`src/rtl/mips_pkg.sv`:
```
// Shared MIPS definitions: opcode/funct constants, control-field encodings,
// multi-cycle controller states and the per-state control decode.
package mips_pkg;

    localparam logic [5:0] OP_R_FORMAT = 6'd0;
    localparam logic [5:0] OP_LW       = 6'd35;
    localparam logic [5:0] OP_SW       = 6'd43;
    localparam logic [5:0] OP_BEQ      = 6'd4;
    localparam logic [5:0] OP_J        = 6'd2;
    localparam logic [5:0] OP_ADDIU    = 6'd9;
    localparam logic [5:0] OP_BGTZ     = 6'd7;

    localparam logic [5:0] FN_SLL = 6'd0;
    localparam logic [5:0] FN_SRL = 6'd2;

    localparam logic [1:0] ALUOP_ADD   = 2'b00;
    localparam logic [1:0] ALUOP_SUB   = 2'b01;
    localparam logic [1:0] ALUOP_FUNCT = 2'b10;

    localparam logic [1:0] SRCB_B       = 2'b00;
    localparam logic [1:0] SRCB_FOUR    = 2'b01;
    localparam logic [1:0] SRCB_IMM     = 2'b10;
    localparam logic [1:0] SRCB_IMM_SH2 = 2'b11;

    localparam logic [1:0] PCSRC_ALU    = 2'b00;
    localparam logic [1:0] PCSRC_ALUOUT = 2'b01;
    localparam logic [1:0] PCSRC_JUMP   = 2'b10;

    localparam logic [1:0] BR_NONE = 2'b00;
    localparam logic [1:0] BR_EQ   = 2'b01;
    localparam logic [1:0] BR_GTZ  = 2'b10;

    typedef enum logic [3:0] {
        S_RST    = 4'd0,
        S_FETCH  = 4'd1,
        S_DECODE = 4'd2,
        S_REXEC  = 4'd3,
        S_RWB    = 4'd4,
        S_MEMADR = 4'd5,
        S_MEMRD  = 4'd6,
        S_MEMWB  = 4'd7,
        S_MEMWR  = 4'd8,
        S_BRANCH = 4'd9,
        S_JUMP   = 4'd10,
        S_IEXEC  = 4'd11,
        S_IWB    = 4'd12,
        S_ERR    = 4'd15
    } state_t;

    typedef struct packed {
        logic       fetch;
        logic       pcwrite;
        logic       pcwritecond;
        logic [1:0] brtype;
        logic       iord;
        logic       memread;
        logic       memwrite;
        logic       regdst;
        logic       memtoreg;
        logic       regwrite;
        logic       alusrca;
        logic [1:0] alusrcb;
        logic [1:0] aluop;
        logic [1:0] pcsource;
        logic       shamt;
        logic       err;
    } ctrl_t;

    function automatic logic is_wait_state(input state_t s);
        return (s == S_FETCH) || (s == S_MEMRD) || (s == S_MEMWR);
    endfunction

    // Write-back states repeat the ALU setup of their execute state so ALUOut stays meaningful.
    function automatic ctrl_t decode_ctrl(input state_t s, input logic [5:0] op, input logic [5:0] fn);
        ctrl_t c;
        c = '0;
        case (s)
            S_FETCH: begin
                c.fetch    = 1'b1;
                c.memread  = 1'b1;
                c.alusrcb  = SRCB_FOUR;
                c.aluop    = ALUOP_ADD;
                c.pcsource = PCSRC_ALU;
            end
            S_DECODE: c.alusrcb = SRCB_IMM_SH2;
            S_REXEC, S_RWB: begin
                c.alusrca = 1'b1;
                c.aluop   = ALUOP_FUNCT;
                if (fn == FN_SLL || fn == FN_SRL) begin
                    c.shamt   = 1'b1;
                    c.alusrcb = SRCB_IMM;
                end else begin
                    c.alusrcb = SRCB_B;
                end
                if (s == S_RWB) begin
                    c.regdst   = 1'b1;
                    c.regwrite = 1'b1;
                end
            end
            S_MEMADR, S_IEXEC, S_IWB: begin
                c.alusrca  = 1'b1;
                c.alusrcb  = SRCB_IMM;
                c.aluop    = ALUOP_ADD;
                c.regwrite = (s == S_IWB);
            end
            S_MEMRD: begin
                c.memread = 1'b1;
                c.iord    = 1'b1;
            end
            S_MEMWB: begin
                c.memtoreg = 1'b1;
                c.regwrite = 1'b1;
            end
            S_MEMWR: begin
                c.memwrite = 1'b1;
                c.iord     = 1'b1;
            end
            S_BRANCH: begin
                c.alusrca     = 1'b1;
                c.alusrcb     = SRCB_B;
                c.aluop       = ALUOP_SUB;
                c.pcwritecond = 1'b1;
                c.pcsource    = PCSRC_ALUOUT;
                c.brtype      = (op == OP_BGTZ) ? BR_GTZ : BR_EQ;
            end
            S_JUMP: begin
                c.pcwrite  = 1'b1;
                c.pcsource = PCSRC_JUMP;
            end
            S_ERR:   c.err = 1'b1;
            default: c = '0;
        endcase
        return c;
    endfunction

endpackage

```
`src/rtl/mem_wait_timer.sv`:
```
// Counts stalled cycles while the controller waits on mem_ready and flags
// the cycle on which the stall budget runs out.
module mem_wait_timer #(
    parameter int MEM_TIMEOUT = 15,
    parameter int TOW         = 4
) (
    input  logic clk,
    input  logic rst,
    input  logic waiting,
    input  logic clear,
    input  logic mem_ready,
    output logic timeout
);

    logic [TOW-1:0] count;

    always_ff @(posedge clk or posedge rst) begin
        if (rst)
            count <= '0;
        else if (clear || mem_ready || !waiting)
            count <= '0;
        else
            count <= count + TOW'(1);
    end

    // A ready on the final allowed cycle still counts as a normal completion.
    assign timeout = waiting && !mem_ready && (count == TOW'(MEM_TIMEOUT - 1));

endmodule

```
`src/rtl/control_multi.sv`:
```
// Multi-cycle MIPS control FSM: sequences each instruction through its states,
// stalls on the memory handshake and locks up in ERR on bad opcodes or timeouts.
module control_multi
    import mips_pkg::*;
#(
    parameter int OPW         = 6,
    parameter int ALUOPW      = 2,
    parameter int MEM_TIMEOUT = 15,
    parameter int TOW         = 4
) (
    input  logic              clk,
    input  logic              rst,
    input  logic [OPW-1:0]    opcode,
    input  logic [OPW-1:0]    funct,
    input  logic              instr_nop,
    input  logic              mem_ready,
    output logic              PCWrite,
    output logic              PCWriteCond,
    output logic [1:0]        BrType,
    output logic              IorD,
    output logic              MemRead,
    output logic              MemWrite,
    output logic              IRWrite,
    output logic              RegDst,
    output logic              MemtoReg,
    output logic              RegWrite,
    output logic              ALUSrcA,
    output logic [1:0]        ALUSrcB,
    output logic [ALUOPW-1:0] ALUOp,
    output logic [1:0]        PCSource,
    output logic              Shamt,
    output logic              err,
    output logic [3:0]        state_o
);

    state_t     state, next_state;
    ctrl_t      ctrl;
    logic [5:0] op6, fn6;
    logic       waiting, enter_wait, timeout;

    assign op6        = 6'(opcode);
    assign fn6        = 6'(funct);
    assign waiting    = is_wait_state(state);
    assign enter_wait = is_wait_state(next_state) && (next_state != state);

    mem_wait_timer #(.MEM_TIMEOUT(MEM_TIMEOUT), .TOW(TOW)) u_timer (
        .clk       (clk),
        .rst       (rst),
        .waiting   (waiting),
        .clear     (enter_wait),
        .mem_ready (mem_ready),
        .timeout   (timeout)
    );

    always_comb begin
        next_state = S_ERR;
        case (state)
            S_RST:    next_state = S_FETCH;
            S_FETCH:  next_state = mem_ready ? S_DECODE : (timeout ? S_ERR : S_FETCH);
            S_DECODE: begin
                case (op6)
                    OP_R_FORMAT:   next_state = instr_nop ? S_FETCH : S_REXEC;
                    OP_LW, OP_SW:  next_state = S_MEMADR;
                    OP_BEQ, OP_BGTZ: next_state = S_BRANCH;
                    OP_J:          next_state = S_JUMP;
                    OP_ADDIU:      next_state = S_IEXEC;
                    default:       next_state = S_ERR;
                endcase
            end
            S_REXEC:  next_state = S_RWB;
            S_RWB:    next_state = S_FETCH;
            S_MEMADR: next_state = (op6 == OP_LW) ? S_MEMRD : ((op6 == OP_SW) ? S_MEMWR : S_ERR);
            S_MEMRD:  next_state = mem_ready ? S_MEMWB : (timeout ? S_ERR : S_MEMRD);
            S_MEMWB:  next_state = S_FETCH;
            S_MEMWR:  next_state = mem_ready ? S_FETCH : (timeout ? S_ERR : S_MEMWR);
            S_BRANCH: next_state = S_FETCH;
            S_JUMP:   next_state = S_FETCH;
            S_IEXEC:  next_state = S_IWB;
            S_IWB:    next_state = S_FETCH;
            S_ERR:    next_state = S_ERR;
            default:  next_state = S_ERR;
        endcase
    end

    // Controls are registered for the state being entered, so reset clears them at once.
    always_ff @(posedge clk or posedge rst) begin
        if (rst) begin
            state <= S_RST;
            ctrl  <= '0;
        end else begin
            state <= next_state;
            ctrl  <= decode_ctrl(next_state, op6, fn6);
        end
    end

    assign PCWrite     = ctrl.pcwrite | (ctrl.fetch & mem_ready);
    assign IRWrite     = ctrl.fetch & mem_ready;
    assign PCWriteCond = ctrl.pcwritecond;
    assign BrType      = ctrl.brtype;
    assign IorD        = ctrl.iord;
    assign MemRead     = ctrl.memread;
    assign MemWrite    = ctrl.memwrite;
    assign RegDst      = ctrl.regdst;
    assign MemtoReg    = ctrl.memtoreg;
    assign RegWrite    = ctrl.regwrite;
    assign ALUSrcA     = ctrl.alusrca;
    assign ALUSrcB     = ctrl.alusrcb;
    assign ALUOp       = ALUOPW'(ctrl.aluop);
    assign PCSource    = ctrl.pcsource;
    assign Shamt       = ctrl.shamt;
    assign err         = ctrl.err;
    assign state_o     = state;

endmodule

```
`config.mk`:
```
export PLATFORM = ihp-sg13g2
export DESIGN_NAME = control_multi
export DESIGN_NICKNAME = d
export VERILOG_FILES = /design/src/rtl/mips_pkg.sv /design/src/rtl/mem_wait_timer.sv /design/src/rtl/control_multi.sv
export SDC_FILE = /design/constraint.sdc
export NUM_CORES = 1
export LEC_CHECK = 0
export BUFFER_PORTS_ARGS = -buffer_cell sg13g2_buf_2
export CORE_MARGIN = 20
export CORE_UTILIZATION = 40
export CTS_CLUSTER_SIZE = 8
export DETAILED_ROUTE_END_ITERATION = 16
export SLEW_MARGIN = 20
export SYNTH_ARGS = -nofsm -noshare
export SYNTH_HDL_FRONTEND = slang
export SYNTH_SLANG_ARGS = --single-unit
```
`constraint.sdc`:
```
create_clock -name clk -period 2.6 [get_ports clk]
set_input_delay 0.78 -clock clk [delete_from_list [all_inputs] [get_ports clk]]
set_output_delay 0.78 -clock clk [all_outputs]
set_load 0.02 [all_outputs]
```
# After elaboration in Yosys (flattened, before gate mapping)

Index checks and enable logic that the tools add are counted.

Bits in registers: 28
Input bits: 16
Word-level logic and storage cells: 109

$add $sub $neg: 1
Equal/unequal tests: 34
Multiplexer cells: 31
Bitwise gates (word level): 2
Reductions and logical operators: 23

Operators with widths:

| operator                                             | number |
|---|---|
| equality test 4 bit (second input constant)          | 12 |
| equality test 4 x 3 -> 1 bit (second input constant) | 8 |
| one-hot mux 4 bit (8 select lines)                   | 1 |
| two-way mux 4 bit                                    | 7 |
| one-hot mux 4 bit (5 select lines)                   | 1 |
| equality test 4 x 2 -> 1 bit (second input constant) | 4 |
| equality test 6 x 2 -> 1 bit (second input constant) | 2 |
| equality test 6 x 3 -> 1 bit (second input constant) | 2 |
| equality test 6 bit (second input constant)          | 2 |
| logical NOT 6 bit                                    | 2 |
| two-way mux 1 bit                                    | 12 |
| OR reduction 6 bit                                   | 2 |
| OR reduction 2 bit                                   | 5 |
| two-way mux 3 bit                                    | 3 |
| equality test 4 x 1 -> 1 bit (second input constant) | 2 |
| one-hot mux 2 bit (2 select lines)                   | 2 |
| one-hot mux 2 bit (4 select lines)                   | 1 |
| logical OR 1 bit                                     | 7 |
| equality test 6 x 4 -> 1 bit (second input constant) | 1 |
| two-way mux 2 bit                                    | 3 |
| adder 4 x 1 -> 4 bit (second input constant)         | 1 |
| logical NOT 4 bit                                    | 1 |
| inequality test 4 bit                                | 1 |
| logical AND 1 bit                                    | 3 |
| 5 further kinds                                      | 6 |

# Depth between registers and ports, before layout

Gate-level depths: netlist of run 1.

Word-level depth: 15
Depth in mapped cells: 9
Mapped depth without buffers: 8

# Cells and area by module

Synthesis of run 1 repeated with hierarchy kept, for this count alone.

Cell total of the unflattened synthesis: 195
Area total of the unflattened synthesis: 2,891.9 um^2

Modules (own cells, without submodules):

| module         | times used | cells each | area each (um^2) | seq. area each (um^2) |
|---|---|---|---|---|
| control_multi  | 1          | 177        | 2,538.1          | 1,028.8 |
| mem_wait_timer | 1          | 18         | 353.8            | 196.0 |

# Least setup slack after synthesis of run 1

OpenSTA, ideal clock, no wires.

Kind: in2reg
Start: input port opcode[5]
End: register ctrl (netlist bit BrType[1])
Arrival time: 1,816 ps
Data required time: 2,465 ps
Slack: 650 ps
Stages: 8
Path buffers: 1
Cells stage by stage: and3_1 -> and4_1 -> nor3_1 -> or4_1 -> or2_1 -> buf_4 -> or3_2 -> nor4_2

Cells in the longest elaborated chain, start to end: 6

RTL lines:

| element                                                                 | line                                     | text |
|---|---|---|
| start, declared                                                         | control_multi.sv:13                      | `input logic [OPW-1:0] opcode,` |
| equality test 6 x 3 -> 1 bit or equality test 6 bit (tied branches)     | control_multi.sv:61, control_multi.sv:72 |  |
| OR reduction 2 bit or two-way mux 3 bit (tied branches)                 | control_multi.sv:61, control_multi.sv:72 |  |
| one-hot mux 4 bit (5 select lines) or two-way mux 4 bit (tied branches) | control_multi.sv:61, control_multi.sv:72 |  |
| one-hot mux 4 bit (8 select lines) (*)                                  | control_multi.sv:57                      | `case (state)` |
| via next_state[2]                                                       | control_multi.sv:36                      | `state_t state, next_state;` |
| equality test 4 bit (*)                                                 | mips_pkg.sv:77                           | `case (s)` |
| two-way mux 3 bit (*)                                                   | mips_pkg.sv:77                           |  |
| end signal, assigned                                                    | control_multi.sv:92                      | `ctrl <= decode_ctrl(next_state, op6, fn6);` |
| end, declared                                                           | control_multi.sv:37                      | `ctrl_t ctrl;` |

The timed path passes the listed nets; every way through them passes the cells marked *.

# Worst setup path in the final report of run 1

Start: input port opcode[1]
End: register ctrl (netlist bit MemRead)

Cells in the longest elaborated chain, start to end: 7

RTL lines:

| element                                                                      | line |
|---|---|
| equality test 6 x 3 -> 1 bit or equality test 6 bit (tied branches)          | control_multi.sv:61, control_multi.sv:72 |
| OR reduction 2 bit or two-way mux 3 bit (tied branches)                      | control_multi.sv:61, control_multi.sv:72 |
| one-hot mux 4 bit (5 select lines) or two-way mux 4 bit (tied branches)      | control_multi.sv:61, control_multi.sv:72 |
| one-hot mux 4 bit (8 select lines) (*)                                       | control_multi.sv:57 |
| via next_state[1]                                                            | control_multi.sv:36 |
| equality test 4 x 1 -> 1 bit or equality test 4 x 3 -> 1 bit (tied branches) | mips_pkg.sv:77 |
| OR reduction 2 bit (no source line) (*)                                      | n/a |
| two-way mux 1 bit (*)                                                        | mips_pkg.sv:77 |

Marked as above.

==> impl_metrics.json, run 1 <==
{
  "drt-pass1-iter-count": 4,
  "path_class": "in2reg",
  "diodes": 0,
  "tap_cells": 0,
  "status": "finished clean",
  "max_clock_freq_mhz": 504,
  "core_area_mm2": 0.00613,
  "synth_top_area_share_pct": 46.2,
  "tns_ns": 0,
  "dpl_cell_area_mm2": 0.00288,
  "nFillCells": 379,
  "peakVddDrop_mv": 5.33,
  "cts_htree_levels": 2,
  "period_share_pct": 76.4,
  "cp.required_ns": 2.68,
  "die-area_mm2": 0.0147,
  "grt_pass1_vias": 1277,
  "cts_hold_buf": 0,
  "syn_nets": 181,
  "netlist_instances": 165,
  "grt_max_degree": 9,
  "final_area_mm2": 0.00297,
  "synth_cell_type_count": 32,
  "synthTopCellsByArea": "dfrbpq_1 46%, nor2_1 3.8%, buf_8 3.6%",
  "dp_hpwl_um": 4040,
  "gp_congestion": 0.465,
  "final_cells": 206,
  "period_minus_slack_ns": 1.99,
  "postRouteWirelength_um": 4930,
  "remaining_drc_errors": 0,
  "rsz0062_at_grt": "false",
  "drive_gt1_share_pct": 23.3,
  "synth-seq-cells": 25,
  "cts.sinks": 25,
  "place_ws_ns": 0.429,
  "cts_tree": "built",
  "setup_viol": 0,
  "drtAntennaViolNets": 0,
  "p_per_area_mw_per_mm2": 556,
  "pin_count": 40,
  "syn_area_mm2": 0.00265,
  "cts_buffer_depth": 2,
  "areaGrowthSynthToFinish_pct": 11.9,
  "yosysMostFrequentCell": "dfrbpq_1",
  "io_buffers": 38,
  "end_kind": "flip-flop",
  "yosysWarnings": 1,
  "startpoint_type": "input port",
  "clk_pin_slew_ns": 0.05,
  "vias": 1210,
  "antenna_found_initial": 0,
  "p_leak_nw": 209,
  "drv_fanout": 0,
  "finalHoldViolations": 0,
  "cts-root-buf": "buf_4",
  "gr-total-overflow": 0,
  "slew_headroom_pct": 85.7,
  "finalNetCount": 221,
  "wire_per_inst_um": 23.9,
  "vias_per_cell": 5.87,
  "synth_top_area_cell": "dfrbpq_1",
  "setup_ws_ns": 0.615,
  "synth_ff_type": "dfrbpq_1",
  "critPathMaxFanout": 8,
  "max_cap_violations": 0,
  "tightest_slew_ns": 0.358,
  "num_rows": 20,
  "syn_area_per_cell_um2": 16.1,
  "cts_made_buffers": 5,
  "drt_iter0_markers": 74,
  "post_cts_resized": 0,
  "hold_path_class": "reg2reg",
  "die_w_um": 121,
  "die_h_um": 121,
  "dp.cells": 198,
  "clkLatencyLatePin_ns": 0.20,
  "fin_worst_skew_ns": 0.00508,
  "post-cts-setup-buffers": 0,
  "grt_pass1_wl_um": 7680,
  "finalMaxSlewViolations": 0,
  "yosysSeqAreaShare_pct": 46.2,
  "synthTopCellsByCount": "25 x dfrbpq_1, 14 x nor2_1, 10 x o21ai_1, 9 x nand2b_1, 9 x nor2b_1",
  "worstPathArrival_ns": 2.07,
  "grt_usage_pct": 4.74,
  "start_util_pct": 43.2
}
## kinds of logic after synthesis
kind of cell | Yosys count | synth area share (%)
AND/OR/NAND/NOR | 84 | 30.5
XOR/XNOR | 6 | 3.29
flip-flops | 25 | 46.2
multiplexers | 2 | 1.37
AO/OA/AOI/OAI | 24 | 9.37
buffers and inverters | 24 | 9.24
## final cells by class
| type | instances | area (um2) | area share, % |
|---|---|---|---|
| flip-flops and latches | 25 | 1220 | 41.3 |
| multi-input cells | 116 | 1180 | 39.8 |
| repair buffers | 48 | 417 | 14.1 |
| clock buffers | 5 | 72.6 | 2.45 |
| inverters | 9 | 54.4 | 1.83 |
| clock inverters | 3 | 16.3 | 0.550 |
## power by group
part | internal (W) | total, W | switching, W
combinational | 0.000314 | 0.000746 | 0.000432
sequential | 0.000699 | 0.000743 | 0.0000446
clock | 0.0000746 | 0.000160 | 0.0000850
## per-layer routing
metal / global-route usage (%) / vias to the layer above / wire length [um]
Metal3: 6.88 / 31 / 1940
Metal4: 0.131 / 0 / 92
Metal1: - / 659 / -
Metal5: 0 / - / 0
Metal2: 12.7 / 520 / 2890
## worst paths after layout
kind	depth (start not counted)	from	slack, ns	endpoint
min in group asynchronous	2	rst	0.86	ALUSrcB[1]$_DFF_PP0_
setup reg to reg	8	state_o[3]$_DFF_PP0_	0.95	IorD$_DFF_PP0_
setup / recovery	9	opcode[1]	0.61	MemRead$_DFF_PP0_
max in group asynchronous	4	rst	1.23	PCSource[1]$_DFF_PP0_
hold reg to reg	1	u_timer.count[0]$_DFF_PP0_	0.31	u_timer.count[0]$_DFF_PP0_
hold / removal	1	u_timer.count[0]$_DFF_PP0_	0.31	u_timer.count[0]$_DFF_PP0_
## stage by stage
stage | total power (W) | util, % | hold WS, ns
detailed placement | 0.00150 | 46.9 | 0.300
floorplan | 0.00137 | - | 0.274
global route | 0.00175 | 48.4 | 0.324
finish | 0.00165 | 48.4 | 0.312
global placement | 0.00148 | 46.9 | 0.288
CTS | 0.00165 | 48.4 | 0.312
## worst max-delay path: stages
cell	delay (ns)
buf_2	0.09
and3_1	0.16
and4_1	0.18
nor3_1	0.06
nor4_2	0.34
inv_4	0.10
or4_1	0.21
o21ai_1	0.04
and2_1	0.10
## placed cells by master (no fill, tap or decap), drive strengths merged, types with 2 or more instances in the layout
master	instances
a21o	3
a21oi	6
a221oi	3
a22oi	2
and2	7
and3	4
buf	53
dfrbpq	25
inv	12
mux2	2
nand2	8
nand2b	9
nand3	3
nand3b	3
nand4	3
nor2	15
nor2b	9
nor3	8
nor4	6
o21ai	10
or2	5
or4	2
xnor2	4
xor2	2
## flip-flops by register name, indices dropped and copies added (netlist names), 2 cells and up
signal / flops
ALUSrcB: 2
u_timer.count: 4
BrType: 2
state_o: 4
(Power assumes the default switching activity.)
==> inputs of run 2 (changes only) <==
==> constraint.sdc (replaced) <==
create_clock -name clk -period 1.9 [get_ports clk]
set_input_delay 0.57 -clock clk [delete_from_list [all_inputs] [get_ports clk]]
set_output_delay 0.57 -clock clk [all_outputs]
set_load 0.02 [all_outputs]
==> run 2 against run 1 <==
Against the previous run:
- critical path depth down 1
- first-iteration DRC count down 6.8%
- core utilization up 1.2 points
- wire length up 1.7%
- sequential share of layout area down 1.0 points
- clock-buffer cell count unchanged
- final cell count up 4.4%
- setup slack worse by 0.44 ns
- hold slack worse by 0.0010 ns
- non-clock buffer count up 9
- critical path type unchanged
- highest routed layer unchanged
==> impl_metrics.json, run 2 (same netlist as run 1, synthesis figures left out) <==
{
  "status": "finished clean",
  "peakVddDrop_mv": 6.67,
  "num_rows": 20,
  "grt_max_degree": 9,
  "areaGrowthSynthToFinish_pct": 14.7,
  "metal3_usage_pct": 7.30,
  "p_switching_w": 0.000781,
  "gp_congestion": 0.464,
  "max_cap_violations": 0,
  "die-area_mm2": 0.0147,
  "start_util_pct": 43.2,
  "cts_tree": "built",
  "drtAntennaViolNets": 0,
  "hold_path_class": "reg2reg",
  "p_int_w": 0.00153,
  "cts-root-buf": "buf_4",
  "grt_pass1_vias": 1283,
  "drv_fanout": 0,
  "p_per_area_mw_per_mm2": 762,
  "startpoint_type": "input port",
  "period_minus_slack_ns": 1.73,
  "die_w_um": 121,
  "finalMaxSlewViolations": 0,
  "pin_count": 40,
  "period_share_pct": 90.9,
  "final_cell_mix": "39 x buf_2, 25 x dfrbpq_1, 17 x buf_1",
  "top_usage_layer": "Metal2",
  "gr-total-overflow": 0,
  "dp_hpwl_um": 4050,
  "io_buffers": 38,
  "finalNetCount": 230,
  "layout_commonest_cell": "buf_2",
  "die_h_um": 121,
  "slew_headroom_pct": 88.0,
  "antenna_found_initial": 0,
  "max_clock_freq_mhz": 579,
  "drt-pass1-iter-count": 4,
  "vias": 1269,
  "final_area_mm2": 0.00304,
  "p_leak_nw": 208,
  "tap_cells": 0,
  "postRouteWirelength_um": 5010,
  "diodes": 0,
  "p_seq_share_pct": 43.6,
  "cts_made_buffers": 5,
  "clk_pin_slew_ns": 0.05,
  "p_comb_share_pct": 47.0,
  "remaining_drc_errors": 0,
  "path_class": "in2reg",
  "setup_viol": 0,
  "cts_buffer_depth": 2,
  "grt_util_metal2_pct": 13.1,
  "grt_usage_pct": 4.92,
  "cts_htree_levels": 2,
  "post_cts_resized": 0,
  "drive_gt1_share_pct": 23.3,
  "post-cts-setup-buffers": 0,
  "core_area_mm2": 0.00613,
  "use_metal4_pct": 0,
  "clkLatencyLatePin_ns": 0.20,
  "wire_per_inst_um": 23.3,
  "clock_power_share_pct": 9.4,
  "grt_pass1_wl_um": 7760,
  "cp.required_ns": 1.96,
  "fin_worst_skew_ns": 0.00562,
  "dp.cells": 207,
  "end_kind": "flip-flop",
  "cts.sinks": 25,
  "worstPathArrival_ns": 1.79,
  "rsz0062_at_grt": "false",
  "vias_per_cell": 5.90,
  "finalHoldViolations": 0,
  "swShare_pct": 33.7,
  "drt_iter0_markers": 69,
  "cts_hold_buf": 0,
  "final_cells": 215,
  "tightest_slew_ns": 0.300,
  "critPathMaxFanout": 7,
  "tns_ns": 0,
  "dpl_cell_area_mm2": 0.00295
}
run 2: cell types whose count changed in the layout (fill, tap and decap cells not counted):
cell,previous run,this run
buf_1,10,17
buf_2,38,39
buf_4,5,6
run 2: path summary, 6_finish.rpt:
check / startpoint / endpoint / slack [ns] / cells after the start
max: opcode[5] / MemWrite$_DFF_PP0_ / 0.17 / 8
min: u_timer.count[0]$_DFF_PP0_ / u_timer.count[0]$_DFF_PP0_ / 0.31 / 1
max reg2reg: state_o[3]$_DFF_PP0_ / IorD$_DFF_PP0_ / 0.32 / 9
min reg2reg: u_timer.count[0]$_DFF_PP0_ / u_timer.count[0]$_DFF_PP0_ / 0.31 / 1
max in group asynchronous: rst / u_timer.count[1]$_DFF_PP0_ / 0.90 / 3
min in group asynchronous: rst / RegDst$_DFF_PP0_ / 0.70 / 2
run 2: worst max-delay path, cell delays in order:
cell      delay, ns
buf_2          0.09
nor3_1         0.15
nand4_1        0.16
a21o_1         0.15
a221oi_1       0.28
inv_1          0.16
buf_1          0.13
nor3_1         0.11
run 2: final cells by class:
type | instances | area [um2]
fill | 358 | 3090
sequential | 25 | 1220
multi-input combinational | 116 | 1180
timing repair buffer | 57 | 492
clock buffer | 5 | 72.6
inverter | 9 | 54.4
clock inverter | 3 | 16.3
run 2: power groups by stage:
stage	registers [W]	logic (W)	clock network [W]
after floorplan	0.00107	0.000803	0
after global placement	0.00102	0.00107	0
after detailed placement	0.00102	0.00108	0
after CTS	0.00101	0.00109	0.000228
after global routing	0.00102	0.00119	0.000251
final	0.00101	0.00109	0.000217
run 2: per-layer routing:
layer	wire (um)	vias to the layer above
Metal3	2040	22
Metal2	2860	572
Metal4	111	0
Metal5	0	-
Metal1	-	675
run 2: through the flow:
stage	power [W]	setup slack, ns	hold WS [ns]	utilization [%]
global placement	0.00208	0.0581	0.294	48.1
CTS	0.00233	0.222	0.319	49.6
detailed placement	0.00210	0.0145	0.305	48.1
floorplan	0.00187	0.160	0.274	-
finish	0.00232	0.172	0.311	49.6
global route	0.00246	0.0681	0.348	49.6
==> inputs of run 3 (changes only) <==
--- a/config.mk
+++ b/config.mk
@@ -7,9 +7,10 @@
 export LEC_CHECK = 0
 export BUFFER_PORTS_ARGS = -buffer_cell sg13g2_buf_2
 export CORE_MARGIN = 20
-export CORE_UTILIZATION = 40
+export CORE_UTILIZATION = 45
 export CTS_CLUSTER_SIZE = 8
 export DETAILED_ROUTE_END_ITERATION = 16
+export PLACE_DENSITY = 0.7
 export SLEW_MARGIN = 20
 export SYNTH_ARGS = -nofsm -noshare
 export SYNTH_HDL_FRONTEND = slang
==> run 3 against run 2 <==
Against the previous run:
- clock power decreased by 3%
- non-clock buffer count unchanged
- combinational power about the same
- die area decreased by 7.5%
- first-iteration DRC count increased by 77%
- highest routed layer unchanged
==> impl_metrics.json, run 3 (same netlist as run 1, synthesis figures left out) <==
{
  "cts-root-buf": "buf_4",
  "drtAntennaViolNets": 0,
  "critPathMaxFanout": 7,
  "cts_tree": "built",
  "drt-pass1-iter-count": 4,
  "dp_hpwl_um": 4010,
  "cts_made_buffers": 5,
  "peakVddDrop_mv": 5.32,
  "vias_per_cell": 5.79,
  "grt_pass1_vias": 1312,
  "gp_congestion": 0.514,
  "areaGrowthSynthToFinish_pct": 14.6,
  "clock_power_share_pct": 9.1,
  "p_seq_share_pct": 43.9,
  "rsz0062_at_grt": "false",
  "drive_gt1_share_pct": 22.8,
  "clk_pin_slew_ns": 0.05,
  "slew_headroom_pct": 89.0,
  "cts_htree_levels": 2,
  "r2r_start": "state_o[0]$_DFF_PP0_",
  "cts_buffer_depth": 2,
  "max_clock_freq_mhz": 580,
  "gr-total-overflow": 0,
  "grt_max_degree": 9,
  "p_leak_nw": 166,
  "cts.sinks": 25,
  "setup_viol": 0,
  "die_h_um": 117,
  "start_util_pct": 48.4,
  "diodes": 0,
  "startpoint_type": "input port",
  "tns_ns": 0,
  "die_w_um": 117,
  "vias": 1244,
  "startpoint": "opcode[5]",
  "swShare_pct": 33.5,
  "pin_count": 40,
  "remaining_drc_errors": 0,
  "p_switching_w": 0.000774,
  "io_buffers": 38,
  "final_cells": 215,
  "holdWs_ns": 0.308,
  "p_int_w": 0.00153,
  "finalMaxSlewViolations": 0,
  "worstPathArrival_ns": 1.79,
  "cp.required_ns": 1.96,
  "num_rows": 19,
  "dp.cells": 207,
  "die-area_mm2": 0.0136,
  "layout_commonest_cell": "buf_2",
  "cts_hold_buf": 0,
  "min_from": "u_timer.count[0]$_DFF_PP0_",
  "post_cts_resized": 0,
  "hold_path_class": "reg2reg",
  "drt_iter0_markers": 122,
  "period_minus_slack_ns": 1.72,
  "grt_pass1_wl_um": 7850,
  "wl_metal4_um": 48,
  "final_cell_mix": "38 x buf_2, 25 x dfrbpq_1, 18 x buf_1",
  "status": "finished clean",
  "clkLatencyLatePin_ns": 0.19,
  "core_area_mm2": 0.00548,
  "tap_cells": 0,
  "finalHoldViolations": 0,
  "dr_wl_metal3_um": 1990,
  "end_kind": "flip-flop",
  "path_class": "in2reg",
  "drv_fanout": 0,
  "total_power_w": 0.00231,
  "utilization_pct": 55.4,
  "max_cap_violations": 0,
  "wl_metal2_um": 2780,
  "postRouteWirelength_um": 4820,
  "antenna_found_initial": 0,
  "p_per_area_mw_per_mm2": 760,
  "tightest_slew_ns": 0.275,
  "post-cts-setup-buffers": 0,
  "finalNetCount": 230,
  "wire_per_inst_um": 22.4,
  "grt_usage_pct": 5.09,
  "fin_worst_skew_ns": 0.00257,
  "r2r_slack_ns": 0.22,
  "p_comb_share_pct": 46.9,
  "period_share_pct": 90.8
}
-- run 3: layer usage --
| metal | vias to the layer above | track usage [%] | share of wire, % |
|---|---|---|---|
| Metal1 | 674 | - | - |
| Metal2 | 556 | 13.4 | 58 |
| Metal3 | 14 | 7.71 | 41 |
| Metal4 | 0 | 0 | 1.0 |
| Metal5 | - | 0 | 0 |
-- run 3: stage by stage --
stage / area [um2] / setup slack [ns]
after global routing: 3040 / 0.00543
after CTS: 3040 / 0.201
after floorplan: 2650 / 0.160
after detailed placement: 2950 / 0.000721
final: 3040 / 0.175
after global placement: 2950 / 0.0394
-- run 3: power by group through the flow --
stage | Combinational, W | Sequential [W] | Clock, W
floorplan | 0.000803 | 0.00107 | 0
global placement | 0.00105 | 0.00102 | 0
detailed placement | 0.00108 | 0.00102 | 0
CTS | 0.00109 | 0.00101 | 0.000221
global route | 0.00119 | 0.00102 | 0.000237
finish | 0.00108 | 0.00101 | 0.000211
-- run 3: worst paths after layout --
kind	to	cells past startpoint
worst max-delay path	MemWrite$_DFF_PP0_	8
worst min-delay path	u_timer.count[0]$_DFF_PP0_	1
worst max register to register	BrType[1]$_DFF_PP0_	9
worst min register to register	u_timer.count[0]$_DFF_PP0_	1
max in group asynchronous	ALUOp[1]$_DFF_PP0_	4
min in group asynchronous	state_o[1]$_DFF_PP0_	2
-- run 3: area by class of cell --
type	count	area, um2
flip-flops and latches	25	1220
clock inverters	3	16.3
multi-input cells	116	1180
inverters	9	54.4
fillers	325	2440
clock buffers	5	72.6
repair buffers	57	490
-- run 3: worst max-delay path, cell delays in order --
cell and delay [ns]:
buf_2 0.09, nor3_1 0.15, nand4_1 0.15, a21o_1 0.15, a221oi_1 0.26, inv_1 0.17
buf_1 0.13, nor3_1 0.11
